[src/rtl/access_lockout_ctrl.sv]
// access_lockout_ctrl
// Gates password attempts. A good attempt opens a timed session. Too many
// consecutive bad attempts lock the block out for a fixed number of cycles.
// Every output is a register, so an accepted attempt shows up one cycle later.
//
// state   | meaning
// --------+-------------------------------------------------------------
// IDLE    | waiting for an attempt; attempt_ready=1
// GRANTED | session open; session timer counts down, logout ends it early
// LOCKED  | too many failures; lock_remaining counts down to 0
module access_lockout_ctrl #(
  parameter int MAX_FAILS      = 3,
  parameter int LOCK_CYCLES    = 1024,
  parameter int SESSION_CYCLES = 4096
) (
  input  logic        clk,
  input  logic        resetn,
  input  logic        attempt_valid,
  input  logic        grant_access,
  input  logic        logout,
  output logic        attempt_ready,
  output logic        unlocked,
  output logic        locked_out,
  output logic        attempt_done,
  output logic        attempt_pass,
  output logic [7:0]  fail_count,
  output logic [15:0] lock_remaining
);

  localparam logic [7:0]  MAX_FAILS_W    = 8'(MAX_FAILS);
  localparam logic [15:0] LOCK_CYCLES_W  = 16'(LOCK_CYCLES);
  localparam logic [15:0] SESSION_CYCLES_W = 16'(SESSION_CYCLES);

  typedef enum logic [1:0] {
    IDLE    = 2'd0,
    GRANTED = 2'd1,
    LOCKED  = 2'd2
  } state_t;

  state_t      state;
  logic [15:0] session_timer;

  // The timers hold the number of cycles still to spend in their state,
  // so the exit happens on the edge where the count would pass 1 -> 0.
  // That keeps unlocked/locked_out high for exactly the configured count
  // and makes a logout on the final cycle collapse into the same exit.
  // Main FSM with all outputs registered alongside the state.
  always_ff @(posedge clk or negedge resetn) begin
    if (!resetn) begin
      state          <= IDLE;
      session_timer  <= 16'd0;
      attempt_ready  <= 1'b1;
      unlocked       <= 1'b0;
      locked_out     <= 1'b0;
      attempt_done   <= 1'b0;
      attempt_pass   <= 1'b0;
      fail_count     <= 8'd0;
      lock_remaining <= 16'd0;
    end else begin
      attempt_done <= 1'b0;
      case (state)
        IDLE: begin
          if (attempt_valid) begin
            attempt_done <= 1'b1;
            attempt_pass <= grant_access;
            if (grant_access) begin
              state         <= GRANTED;
              fail_count    <= 8'd0;
              session_timer <= SESSION_CYCLES_W;
              unlocked      <= 1'b1;
              attempt_ready <= 1'b0;
            end else if (fail_count + 8'd1 >= MAX_FAILS_W) begin
              // >= rather than == so a corrupted count can never run past the limit
              state          <= LOCKED;
              fail_count     <= MAX_FAILS_W;
              lock_remaining <= LOCK_CYCLES_W;
              locked_out     <= 1'b1;
              attempt_ready  <= 1'b0;
            end else begin
              fail_count <= fail_count + 8'd1;
            end
          end
        end

        GRANTED: begin
          if (logout || session_timer <= 16'd1) begin
            state         <= IDLE;
            session_timer <= 16'd0;
            unlocked      <= 1'b0;
            attempt_ready <= 1'b1;
          end else begin
            session_timer <= session_timer - 16'd1;
          end
        end

        LOCKED: begin
          if (lock_remaining <= 16'd1) begin
            state          <= IDLE;
            lock_remaining <= 16'd0;
            fail_count     <= 8'd0;
            locked_out     <= 1'b0;
            attempt_ready  <= 1'b1;
          end else begin
            lock_remaining <= lock_remaining - 16'd1;
          end
        end

        default: begin
          state          <= IDLE;
          session_timer  <= 16'd0;
          unlocked       <= 1'b0;
          locked_out     <= 1'b0;
          lock_remaining <= 16'd0;
          fail_count     <= 8'd0;
          attempt_ready  <= 1'b1;
        end
      endcase
    end
  end

endmodule

[config.mk]
export PLATFORM = asap7
export DESIGN_NAME = access_lockout_ctrl
export DESIGN_NICKNAME = d
export VERILOG_FILES = /design/src/rtl/access_lockout_ctrl.sv
export SDC_FILE = /design/constraint.sdc
export NUM_CORES = 1
export LEC_CHECK = 0
export BUFFER_PORTS_ARGS = -buffer_cell BUFx4_ASAP7_75t_R
export CAP_MARGIN = 0
export CELL_PAD_IN_SITES_DETAIL_PLACEMENT = 0
export CELL_PAD_IN_SITES_GLOBAL_PLACEMENT = 1
export CORE_MARGIN = 2.5
export CORE_UTILIZATION = 47
export CORNER = BC
export DETAILED_ROUTE_END_ITERATION = 10
export GPL_TIMING_DRIVEN = 1
export HOLD_SLACK_MARGIN = 3.0
export PLACE_DENSITY_LB_ADDON = 0.1
export SYNTH_ARGS = -nofsm -noshare
export SYNTH_HDL_FRONTEND = slang
export SYNTH_SLANG_ARGS = --single-unit
[constraint.sdc]
# times in ps, capacitances in fF
create_clock -name clk -period 275 [get_ports clk]
set_input_delay 13.75 -clock clk [delete_from_list [all_inputs] [get_ports clk]]
set_output_delay 13.75 -clock clk [all_outputs]
set_load 0.5 [all_outputs]
; ---- Word level (Yosys, flattened, before mapping)
; Cells that the tools add are included.
[word_totals]
reg_bits = 47
latch_bits = 0
ram_bits = 0
rom_bits = 0
in_bits = 5
mem_count = 0
[op_classes]
add_sub_neg = 3
multipliers = 0
div = 0
order_cmp = 3
eq_ne = 9
shifts = 0
muxes = 37
bitwise = 2
reduce_logical = 9
[op_table]
columns = op, count
row1 = 16-bit two-way mux, 7
row2 = 16-bit case mux with 3 select lines, 2
row3 = "16-bit by 1-bit <= comparator with 1-bit output, second input constant", 2
row4 = 8-bit two-way mux, 4
row5 = "16-bit by 1-bit subtractor with 16-bit output, second input constant", 2
row6 = 8-bit case mux with 3 select lines, 1
row7 = 1-bit two-way mux, 14
row8 = "2-bit != test, second input constant", 6
row9 = 4-bit AND reduction, 3
row10 = 2-bit two-way mux, 5
row11 = 1-bit case mux with 3 select lines, 3
row12 = "8-bit by 1-bit adder with 8-bit output, second input constant", 1
row13 = "8-bit by 2-bit greater-or-equal comparator with 1-bit output, second input constant", 1
row14 = 2-bit case mux with 3 select lines, 1
row15 = 3-bit AND reduction, 2
row16 = 5-bit AND reduction, 1
row17 = "3-bit != test, second input constant", 1
row18 = "2-bit by 1-bit == test with 1-bit output, second input constant", 1
row19 = "2-bit == test, second input constant", 1
row20 = 2-bit logical NOT, 1
row21 = 1-bit inverter, 2
row22 = 2-bit AND reduction, 1
row23 = 1-bit logical OR, 1

; ---- Longest topological paths before layout
; Gate-level depths: netlist of run 1.
[depth]
word_depth = 6
depth_mapped = 7

; ---- Worst setup path before layout of run 1
; No wires, ideal clock.
[synth_path]
path_type = reg2reg
start = register lock_remaining[5]
end = register locked_out
setup_time_ps = 15.1
arrival_ps = 188.8
required_ps = 259.9
path_slack_ps = 71.1
stages_incl_launch_ff = 7
n_path_buf = 1
synth_period_minus_slack_ps = 203.9
cell_sequence = DFFASRHQNx1 > AND4x1 > AND5x2 > AOI21x1 > OR2x2 > BUFx6f > AOI21x1
[synth_via]
elab_chain_len = 3
[synth_lines]
columns = element, line
row1 = "start, declared", 27  ; output logic [15:0] lock_remaining
row2 = "start signal, assigned", 104  ; lock_remaining <= lock_remaining - 16'd1;
row3 = 16-bit by 1-bit <= comparator with 1-bit output, 97  ; if (lock_remaining <= 16'd1) begin
row4 = 2-bit != test (no source line), -
row5 = 5-bit AND reduction (no source line), -
row6 = "end signal, assigned", 77  ; locked_out <= 1'b1;
row7 = "end signal, assigned", 101  ; locked_out <= 1'b0;
row8 = "end signal, assigned", 112  ; locked_out <= 1'b0;
row9 = "end, declared", 23  ; output logic locked_out,
; Every way passes these cells.
; A chain may end at the register's enable or synchronous reset.

; ---- Worst setup path after layout of run 1
[layout_path]
start = register state[0]
end = register lock_remaining[14]
[layout_via]
elab_chain_len = 3
elab_cells_between_ends = 9
[layout_lines]
columns = element, line
row1 = "start, declared", 40  ; state_t state;
row2 = "start signal, assigned", 50  ; state <= IDLE;
row3 = "start signal, assigned", 67  ; state <= GRANTED;
row4 = "start signal, assigned", 74  ; state <= LOCKED;
row5 = 2-bit logical NOT or 2-bit by 1-bit == test with 1-bit output (tied branches), 61  ; case (state)
row6 = 2-bit != test (no source line) or 1-bit inverter (tied branches), -
row7 = 4-bit AND reduction (no source line), -
; Several ways; a longest one is shown, not always the timed one.

==> impl_metrics.yaml, run 1 <==
clock_tree:
  clkTransAtPathRegs_ps: 28
  root_buffer: "BUFx2"
  clkLatencyLatePin_ps: 40
  cts_buffer_depth: 2
  cts_resized: 0
  cts.sink_count: 41
  cts_tree: "built"
  cts_setup_buffers: 0
  numCtsBuffers: 5
  htreeDepth: 2
power:
  peakVddDrop_uv: 5110
  power_switching_uw: 472
  p_per_area_nw_per_um2: 31500
  power.share.clock_pct: 11.9
  finalPower_uw: 1270
  p_int_uw: 798
  seqPwrFrac_pct: 33.5
  pwr-share-comb_pct: 54.6
  power_leakage_uw: 0.0201
  netSwitchingFraction_pct: 37.2
sta:
  max_slew_margin_pct: 59.0
  grt_setup_unrepaired: "false"
  post-route-min-period_ps: 226
  hold_viol: 0
  finalMaxSlewViolations: 0
  timing.final.ws_setup_ps: 48.9
  max_freq_mhz: 4420
  setup_viol: 0
  skew_ps: 4.23
  tightest_slew_ps: 131
  min_period_over_period_pct: 82.2
  final.setup.tns_ps: 0
placed_design:
  dpl_cell_area_um2: 38.9
  routabilityCongestion: 0.534
  io_buffers: 27
  pre_cts_ws_ps: 54.1
  hpwlAfterDp_um: 436
outcome:
  status: "finished clean"
critical_path:
  worstPathCellList: "OA211x2 -> AOI211x1 -> AND5x1 -> XNOR2x2 -> AND2x4"
  max_stage_delay_ps: 57
  path_buf_inv: 0
  reg2reg_slack_ps: 49
  cp_max_fo: 11
  r2r_end: "lock_remaining[14]"
  endpoint: "lock_remaining[14]"
  crit_path_start: "state[0]"
  cp.depth: 5
  critPathKind: "reg2reg"
  required_ps: 302
  critPathSlowestCell: "DFFASRHQNx1"
  crit_path_end_kind: "flip-flop"
  cp_data_arrival_time_ps: 253
  cp_top_family: "compound AO/OA/AOI/OAI gates"
  cp-start-kind: "flip-flop"
  timing.rr.start: "state[0]"
  reg2regPathDepth: 5
job:
  maxCapViolations: 0
floorplan:
  io_pins: 34
  die_y_um: 13.4
  dieArea_um2: 180
  num_rows: 30
  start_util_pct: 49.3
  die_w_um: 13.4
  core_um2: 67.4
final_layout:
  drive_gt1_share_pct: 36.0
  syn2layout_area_growth_pct: 21.4
  stdcell_area_um2: 40.3
  final_core_util_pct: 59.9
  num_antenna_cells: 0
  fin_nets: 307
route:
  dr.first_iter.drc_count: 58
  firstDrtPassIters: 2
  vias_per_cell: 5.95
  ant_nets: 0
  drc_errors: 0
  wirelength_um: 596
  num_vias: 2160
  wl_per_cell_um: 1.64
synthesis:
  synth_cells: 226
  yosysWarningCount: 1
  ys_ff_latch: 41
  yosysTopAreaCell: "DFFASRHQNx1"
  synth_cell_types: 29
  yosysSeqAreaShare_pct: 46.8
  synth.top_cell.area_share_pct: 46.8
  avgSynthCellArea_um2: 0.147
  synth.cell_area_um2: 33.2
  synth.area.top_cells: "DFFASRHQNx1, XNOR2x2, OA21x2, AND2x2, INVx1"
global_route:
  grt_pass1_vias: 1914
  track_usage_pct: 4.13
  grt_pass1_wl_um: 965
  grt_start_max_net_pins: 41
  grt_overflow_total: 0
hold_path:
  hold_class: "in2reg"
  hp-start: "grant_access"
registers in the layout, summed over array words and instances, names as in the netlist:
| register | cells |
|---|---|
| lock_remaining | 16 |
| attempt_done | 1 |
| fail_count | 2 |
| state | 2 |
| locked_out | 1 |
| session_timer | 16 |
| attempt_ready | 1 |
| attempt_pass | 1 |
| unlocked | 1 |
worst min-delay path by stage:
| stage | end | cells after the start |
|---|---|---|
| global placement | lock_remaining[14] | 1 |
| CTS | attempt_pass | 3 |
| detailed placement | lock_remaining[13] | 1 |
| finish | attempt_pass | 3 |
| global route | attempt_pass | 3 |
| floorplan | attempt_ready | 0 |
area by class of cell:
| cell class | instances | area [um^2] |
|---|---|---|
| inverter | 30 | 1.31 |
| multi-input combinational | 140 | 15.2 |
| sequential | 41 | 15.5 |
| tap | 60 | 1.75 |
| timing repair buffer | 37 | 3.53 |
| fill | 388 | 27.0 |
| clock buffer | 8 | 0.904 |
| tie | 47 | 2.06 |
synthesized netlist by cell type:
library cell,number
TIEHIx1,1
DFFASRHQNx1,41
OR2x4,1
XNOR2x2,15
AND2x2,16
INVx1,30
AND3x1,14
AND5x1,7
BUFx6f,1
OR3x1,1
OR2x2,3
AND4x2,3
AOI211x1,2
AND4x1,10
AOI21x1,9
OAI21x1,3
BUFx2,11
OA211x2,2
OA21x2,20
AND2x4,3
BUFx3,1
AND5x2,1
NAND3x1,1
NOR2x1,12
AOI22x1,1
TIELOx1,1
AO22x1,1
NAND2x1,5
AO21x1,10
cell families (layout without fill, tap and decap cells):
group / count (synthesis) / count (layout) / share of synthesized area [%]
xor+xnor: 15 / 15 / 7.24
flops: 41 / 41 / 46.8
other cells: 2 / 47 / 0.263
compound gates: 48 / 48 / 15.6
buf+inv: 43 / 75 / 7.07
simple gates: 77 / 77 / 23.0
per-stage QoR:
stage          std cells  hold slack [ps]
2_1_floorplan        271            -12.0
3_3_place_gp         348             29.8
3_5_place_dp         348             29.8
4_1_cts              363             3.95
5_1_grt              363             3.81
6_report             363             5.47
power groups by stage:
stage	logic (uW)	registers (uW)	clock network (uW)
2_1_floorplan	583	413	0
3_3_place_gp	694	431	0
3_5_place_dp	695	432	0
4_1_cts	700	425	154
5_1_grt	729	434	161
6_report	694	425	151
layout by cell type (no fill, tap or decap):
| cell type | instances |
|---|---|
| AND2x2 | 16 |
| AND2x4 | 3 |
| AND3x1 | 14 |
| AND4x1 | 10 |
| AND4x2 | 3 |
| AND5x1 | 7 |
| AND5x2 | 1 |
| AO21x1 | 10 |
| AO22x1 | 1 |
| AOI211x1 | 2 |
| AOI21x1 | 9 |
| AOI22x1 | 1 |
| BUFx12 | 2 |
| BUFx2 | 13 |
| BUFx3 | 3 |
| BUFx4 | 27 |
| DFFASRHQNx1 | 41 |
| INVx1 | 30 |
| NAND2x1 | 5 |
| NAND3x1 | 1 |
| NOR2x1 | 12 |
| OA211x2 | 2 |
| OA21x2 | 20 |
| OAI21x1 | 3 |
| OR2x2 | 3 |
| OR2x4 | 1 |
| OR3x1 | 1 |
| TIEHIx1 | 41 |
| TIELOx1 | 6 |
| XNOR2x2 | 15 |
worst register-to-register path: cells and delay by family (launching register included):
| kind | cells | stage delay [ps] |
|---|---|---|
| AOI/OAI and AO/OA | 2 | 85 |
| and+or+nand+nor | 2 | 50 |
| xor gates and xnor gates | 1 | 23 |
| DFF | 1 | 57 |
repair_timing:
action	4_1_cts	5_1_grt
hold buffers	7	0
endpoints found under the setup margin	0	0
endpoints found under the hold margin	45	0
routing by layer:
metal	vias up	wire length (um)	global-route usage (%)	part of all wire (%)
M3	79	284	7.55	48
M1	857	-	-	-
M2	1194	247	9.47	41
M5	0	21	1.42	3.5
M7	-	0	0	0
M6	0	0	0	0
M4	30	42	1.74	7.0
Power figures use the tool's default switching activity.
==> inputs of run 2 (changes only) <==
ABC_AREA = 1   (was not set)
CORE_UTILIZATION = 42   (was 47)
clock period = 200 ps   (was 275 ps; I/O delays follow)
==> run 2 against run 1 <==
  * Synthesized cell count up 22%
  * Final area is 19% higher
  * Clock power up 40%
  * Critical endpoint is now session_timer[2]
  * Via count rose by 22%
  * Power up 80%
  * Clock-buffer cell count is the same
  * Die area rose by 16%
  * Routed wire length up 28%
==> impl_metrics.yaml, run 2 <==
final_layout:
  num_antenna_cells: 0
  largestRegisters: "lock_remaining x16, session_timer x16"
  final_cell_mix: "INVx1, DFFASRHQNx1, TIEHIx1"
  drive_gt1_share_pct: 31.7
  nFillCells: 538
  fin_nets: 392
  syn2layout_area_growth_pct: 28.0
  layout_commonest_cell: "INVx1"
route:
  firstDrtPassIters: 2
  wl_per_cell_um: 1.67
  route.m3.wl_um: 395
  drt-m2-wl_um: 298
  dr.first_iter.drc_count: 47
  drc_errors: 0
  ant_nets: 0
  wirelength_um: 761
  num_vias: 2635
  vias_per_cell: 5.78
  wl_m4_um: 41
sta:
  tightest_slew_ps: 136
  final.setup.tns_ps: 0
  max_freq_mhz: 5190
  hold_viol: 0
  setup_viol: 0
  grt_setup_unrepaired: "false"
  skew_ps: 3.57
  max_slew_margin_pct: 57.5
  finalMaxSlewViolations: 0
  timing.hold.ws_ps: 10.3
  min_period_over_period_pct: 96.4
  post-route-min-period_ps: 193
clock_tree:
  root_buffer: "BUFx2"
  numCtsBuffers: 5
  htreeDepth: 2
  cts_buffer_depth: 2
  cts_tree: "built"
  cts.sink_count: 41
  clkTransAtPathRegs_ps: 28
  clkLatencyLatePin_ps: 40
global_route:
  grt_pass1_wl_um: 1230
  track_usage_pct: 4.48
  grt_pass1_vias: 2519
  grt_start_max_net_pins: 41
  grt_overflow_total: 0
synthesis:
  synth.top_cell.area_share_pct: 41.4
  synth_cells: 276
  avgSynthCellArea_um2: 0.136
  async_flop_share_pct: 100
  yosysSeqAreaShare_pct: 41.4
  synthFlopType: "DFFASRHQNx1"
  yosysWarningCount: 1
  synth.cell_area_um2: 37.5
  yosysMostFrequentCell: "INVx1"
  synth_cell_types: 32
  yosysTopAreaCell: "DFFASRHQNx1"
  synth.area.top_cells: "DFFASRHQNx1, NAND2x1, NOR2x1, INVx1, AOI21x1"
  synth_commonest_cells: "INVx1, DFFASRHQNx1, NAND2x1"
  ys_ff_latch: 41
power:
  peakVddDrop_uv: 10200
  power_leakage_uw: 0.0255
  p_per_area_nw_per_um2: 47700
critical_path:
  cp_data_arrival_time_ps: 221
  cp_top_family: "simple AND/OR/NAND/NOR gates"
  crit_path_frequent_cell: "NOR2x1"
  critPathSlowestCell: "DFFASRHQNx1"
  critPathKind: "reg2reg"
  required_ps: 228
  max_stage_delay_ps: 58
  path_buf_inv: 0
  cp_max_fo: 6
  cp-start-kind: "flip-flop"
  crit_path_end_kind: "flip-flop"
  worstPathCellList: "NAND2x2 -> NOR2x1 -> NOR2x1 -> AND3x1 -> XOR2x2 -> NOR2x1"
floorplan:
  die_y_um: 14.5
  start_util_pct: 43.5
  dieArea_um2: 209
  core_um2: 86.3
  io_pins: 34
  num_rows: 34
  die_w_um: 14.5
placed_design:
  hpwlAfterDp_um: 584
  io_buffers: 27
  routabilityCongestion: 0.531
hold_path:
  hold_class: "in2async"
outcome:
  status: "finished clean"
job:
  maxCapViolations: 0
==> run 2: path summary, 6_finish.rpt <==
check | cells past startpoint | end | slack (ps) | from
worst max-delay path | 6 | session_timer[2] | 7 | state[1]
worst min-delay path | 5 | attempt_ready | 10 | resetn
worst max register to register | 6 | session_timer[2] | 7 | state[1]
worst min register to register | 1 | locked_out | 39 | locked_out
max in group asynchronous | 5 | fail_count[1] | 128 | resetn
min in group clk | 4 | unlocked | 12 | grant_access
==> run 2: metrics by stage <==
step | cell area [um^2] | utilization, % | setup WS [ps] | instances | total power, uW
2_1_floorplan | 39.5 | - | 6.95 | 321 | 1700
3_3_place_gp | 46.0 | 53.3 | 10.3 | 435 | 2050
3_5_place_dp | 46.0 | 53.3 | 8.79 | 435 | 2060
4_1_cts | 47.5 | 55.1 | 5.02 | 451 | 2270
5_1_grt | 48.1 | 55.7 | 1.20 | 456 | 2390
6_report | 48.1 | 55.7 | 7.15 | 456 | 2290
==> run 2: final cells by class <==
type	instances	area, um^2	area share, %
Multi-Input combinational cell	174	18.9	39.4
Inverter	51	2.38	4.95
Tap cell	68	1.98	4.13
Sequential cell	41	15.5	32.3
Tie cell	47	2.06	4.28
Clock buffer	8	0.904	1.88
Timing Repair Buffer	67	6.25	13.0
==> run 2: where the power goes <==
group	internal, uW	switching (uW)
clock	108	104
combinational	697	832
sequential	444	106
==> run 2: cells by family after synthesis <==
group           after synthesis  share of synthesized area (%)
other cells                   2                          0.233
compound gates               66                           19.2
buf+inv                      60                           8.31
xor+xnor                      7                           2.99
simple gates                100                           27.8
flops                        41                           41.4
==> run 2: timing repair <==
action / in CTS / in global routing
endpoints found under the setup margin: 0 / 10
hold buffers: 8 / 0
endpoints found under the hold margin: 44 / 0
gates resized for setup: 0 / 1
setup buffers: 0 / 4
==> run 2: tightest hold or removal path, delay by kind of cell <==
family / cells / cell delay, ps
buf+inv: 5 / 64
==> run 2: layer usage <==
metal,global-route usage (%),share of wire (%),vias up
M7,0,0,-
M6,0,0,0
M5,1.20,3.3,0
M4,1.46,5.4,25
M3,9.52,52,91
M2,9.44,39,1477
M1,-,-,1042
==> inputs of run 3 (changes only) <==
CORE_UTILIZATION = 47   (was 42)
GPL_TIMING_DRIVEN = 0   (was 1)
TNS_END_PERCENT = 10   (was not set)
clock period = 190 ps   (was 200 ps; I/O delays follow)
==> run 3 against run 2 <==
  * Via count is 1.0% higher
  * Final area is 2.3% higher
  * Critical path depth is 1 higher
  * Power is 7.9% higher
  * Sequential share of layout area is 0.74 points lower
  * Sequential power is 10% higher
  * First-iteration DRC count is 45% lower
  * Clock power is 16% lower
  * Clock skew is 0.91 ps higher
  * Hold slack worse by 1.2 ps
  * Final cell count is 2.0% higher
  * Non-clock buffer count is 14 higher
==> impl_metrics.yaml, run 3 (synthesis results as in run 2) <==
outcome:
  status: "finished clean"
placed_design:
  io_buffers: 27
  hpwlAfterDp_um: 535
  routabilityCongestion: 0.548
  pre_cts_ws_ps: -22.5
clock_tree:
  cts_buffer_depth: 2
  numCtsBuffers: 5
  clkTransAtPathRegs_ps: 28
  cts_tree: "built"
  root_buffer: "BUFx2"
  clkLatencyLatePin_ps: 41
  cts.sink_count: 41
  htreeDepth: 2
sta:
  max_slew_margin_pct: 56.7
  timing.final.ws_setup_ps: 0.217
  tightest_slew_ps: 138
  setup_viol: 0
  min_period_over_period_pct: 99.9
  post-route-min-period_ps: 190
  skew_ps: 4.48
  hold_viol: 0
  grt_setup_unrepaired: "true"
  timing.hold.ws_ps: 9.09
  max_freq_mhz: 5270
  finalMaxSlewViolations: 0
floorplan:
  die_w_um: 13.9
  core_um2: 76.5
  die_y_um: 13.9
  num_rows: 32
  io_pins: 34
  dieArea_um2: 194
  start_util_pct: 49.1
route:
  wl_per_cell_um: 1.58
  drc_errors: 0
  firstDrtPassIters: 4
  num_vias: 2662
  ant_nets: 0
  vias_per_cell: 5.72
  dr.first_iter.drc_count: 26
  wirelength_um: 735
critical_path:
  crit_path_start: "state[1]"
  timing.rr.start: "state[1]"
  crit_path_end_kind: "flip-flop"
  cp-start-kind: "flip-flop"
  required_ps: 217
  cp_max_fo: 10
  cp_data_arrival_time_ps: 217
  critPathKind: "reg2reg"
final_layout:
  largestRegisters: "lock_remaining x16, session_timer x16"
  fin_nets: 405
  syn2layout_area_growth_pct: 31.0
  drive_gt1_share_pct: 35.9
  final_cell_mix: "INVx1, DFFASRHQNx1, TIEHIx1"
  final_core_util_pct: 64.3
  layout_commonest_cell: "INVx1"
  num_antenna_cells: 0
global_route:
  grt_overflow_total: 0
  track_usage_pct: 4.63
  grt_pass1_wl_um: 1190
  grt_pass1_vias: 2419
  grt_start_max_net_pins: 41
power:
  p_int_uw: 1350
  seqPwrFrac_pct: 24.5
  pwr-share-comb_pct: 68.3
  p_per_area_nw_per_um2: 50300
  power_leakage_uw: 0.0263
  netSwitchingFraction_pct: 45.5
  peakVddDrop_uv: 10300
  power.share.clock_pct: 7.2
  power_switching_uw: 1120
job:
  maxCapViolations: 0
hold_path:
  hold_class: "in2async"
## run 3: cell count changes in the layout (fill, tap and decap cells not counted), moves of 2 or more
cell    delta
INVx1      -2
INVx2      +2
BUFx12     -2
BUFx3      +6
NOR2x1     -4
BUFx6f     +2
BUFx2      +6
NOR2x2     +3
## run 3: what timing repair did
item / in CTS / in global routing
pin swaps: 8 / 18
setup buffers: 19 / 18
hold buffers: 8 / 0
setup endpoints to repair: 32 / 29
endpoints found under the hold margin: 44 / 0
gates resized for setup: 8 / 4
## run 3: final timing paths
check                               endpoint  cells past startpoint  slack, ps
max                        lock_remaining[1]                      7        0.2
min reg2reg                    attempt_ready                      1         40
min in group clk                    unlocked                      4         11
min                            attempt_ready                      5          9
max reg2reg                lock_remaining[1]                      7        0.2
max in group asynchronous  lock_remaining[2]                      5        119
## run 3: stage by stage
stage	std cells	TNS [ps]	power [uW]	area, um^2
floorplan	321	-16.7	1780	39.5
global placement	412	-390	2030	44.1
detailed placement	412	-389	2040	44.1
CTS	447	-15.1	2350	47.4
global route	465	-59.3	2580	49.2
finish	465	0	2470	49.2
## run 3: layout make-up
| type | count | area (um^2) |
|---|---|---|
| Multi-Input combinational cell | 173 | 19.1 |
| Fill cell | 466 | 27.3 |
| Tap cell | 64 | 1.87 |
| Tie cell | 47 | 2.06 |
| Clock inverter | 1 | 0.0729 |
| Sequential cell | 41 | 15.5 |
| Timing Repair Buffer | 72 | 6.69 |
| Buffer | 9 | 0.816 |
| Clock buffer | 7 | 0.612 |
| Inverter | 51 | 2.42 |
## run 3: power groups by stage
stage,clock network [uW],logic [uW],registers [uW]
global route,189,1770,618
finish,178,1690,606
CTS,181,1560,609
detailed placement,0,1410,633
floorplan,0,1170,614
global placement,0,1400,631
## run 3: worst max-delay path: stages (launching register included)
cell and delay (ps):
DFFASRHQNx1 61, BUFx3 20, OA21x2 19, NOR2x2 13, BUFx6f 20, NAND2x2 15, INVx4 13, AOI21x1 12
## run 3: routing by layer
layer	GRT usage (%)	wire length, um	up-vias
M6	0	0	0
M1	-	-	1067
M5	1.02	13	0
M7	0	0	-
M4	2.32	67	21
M3	8.24	336	102
M2	11.1	317	1472
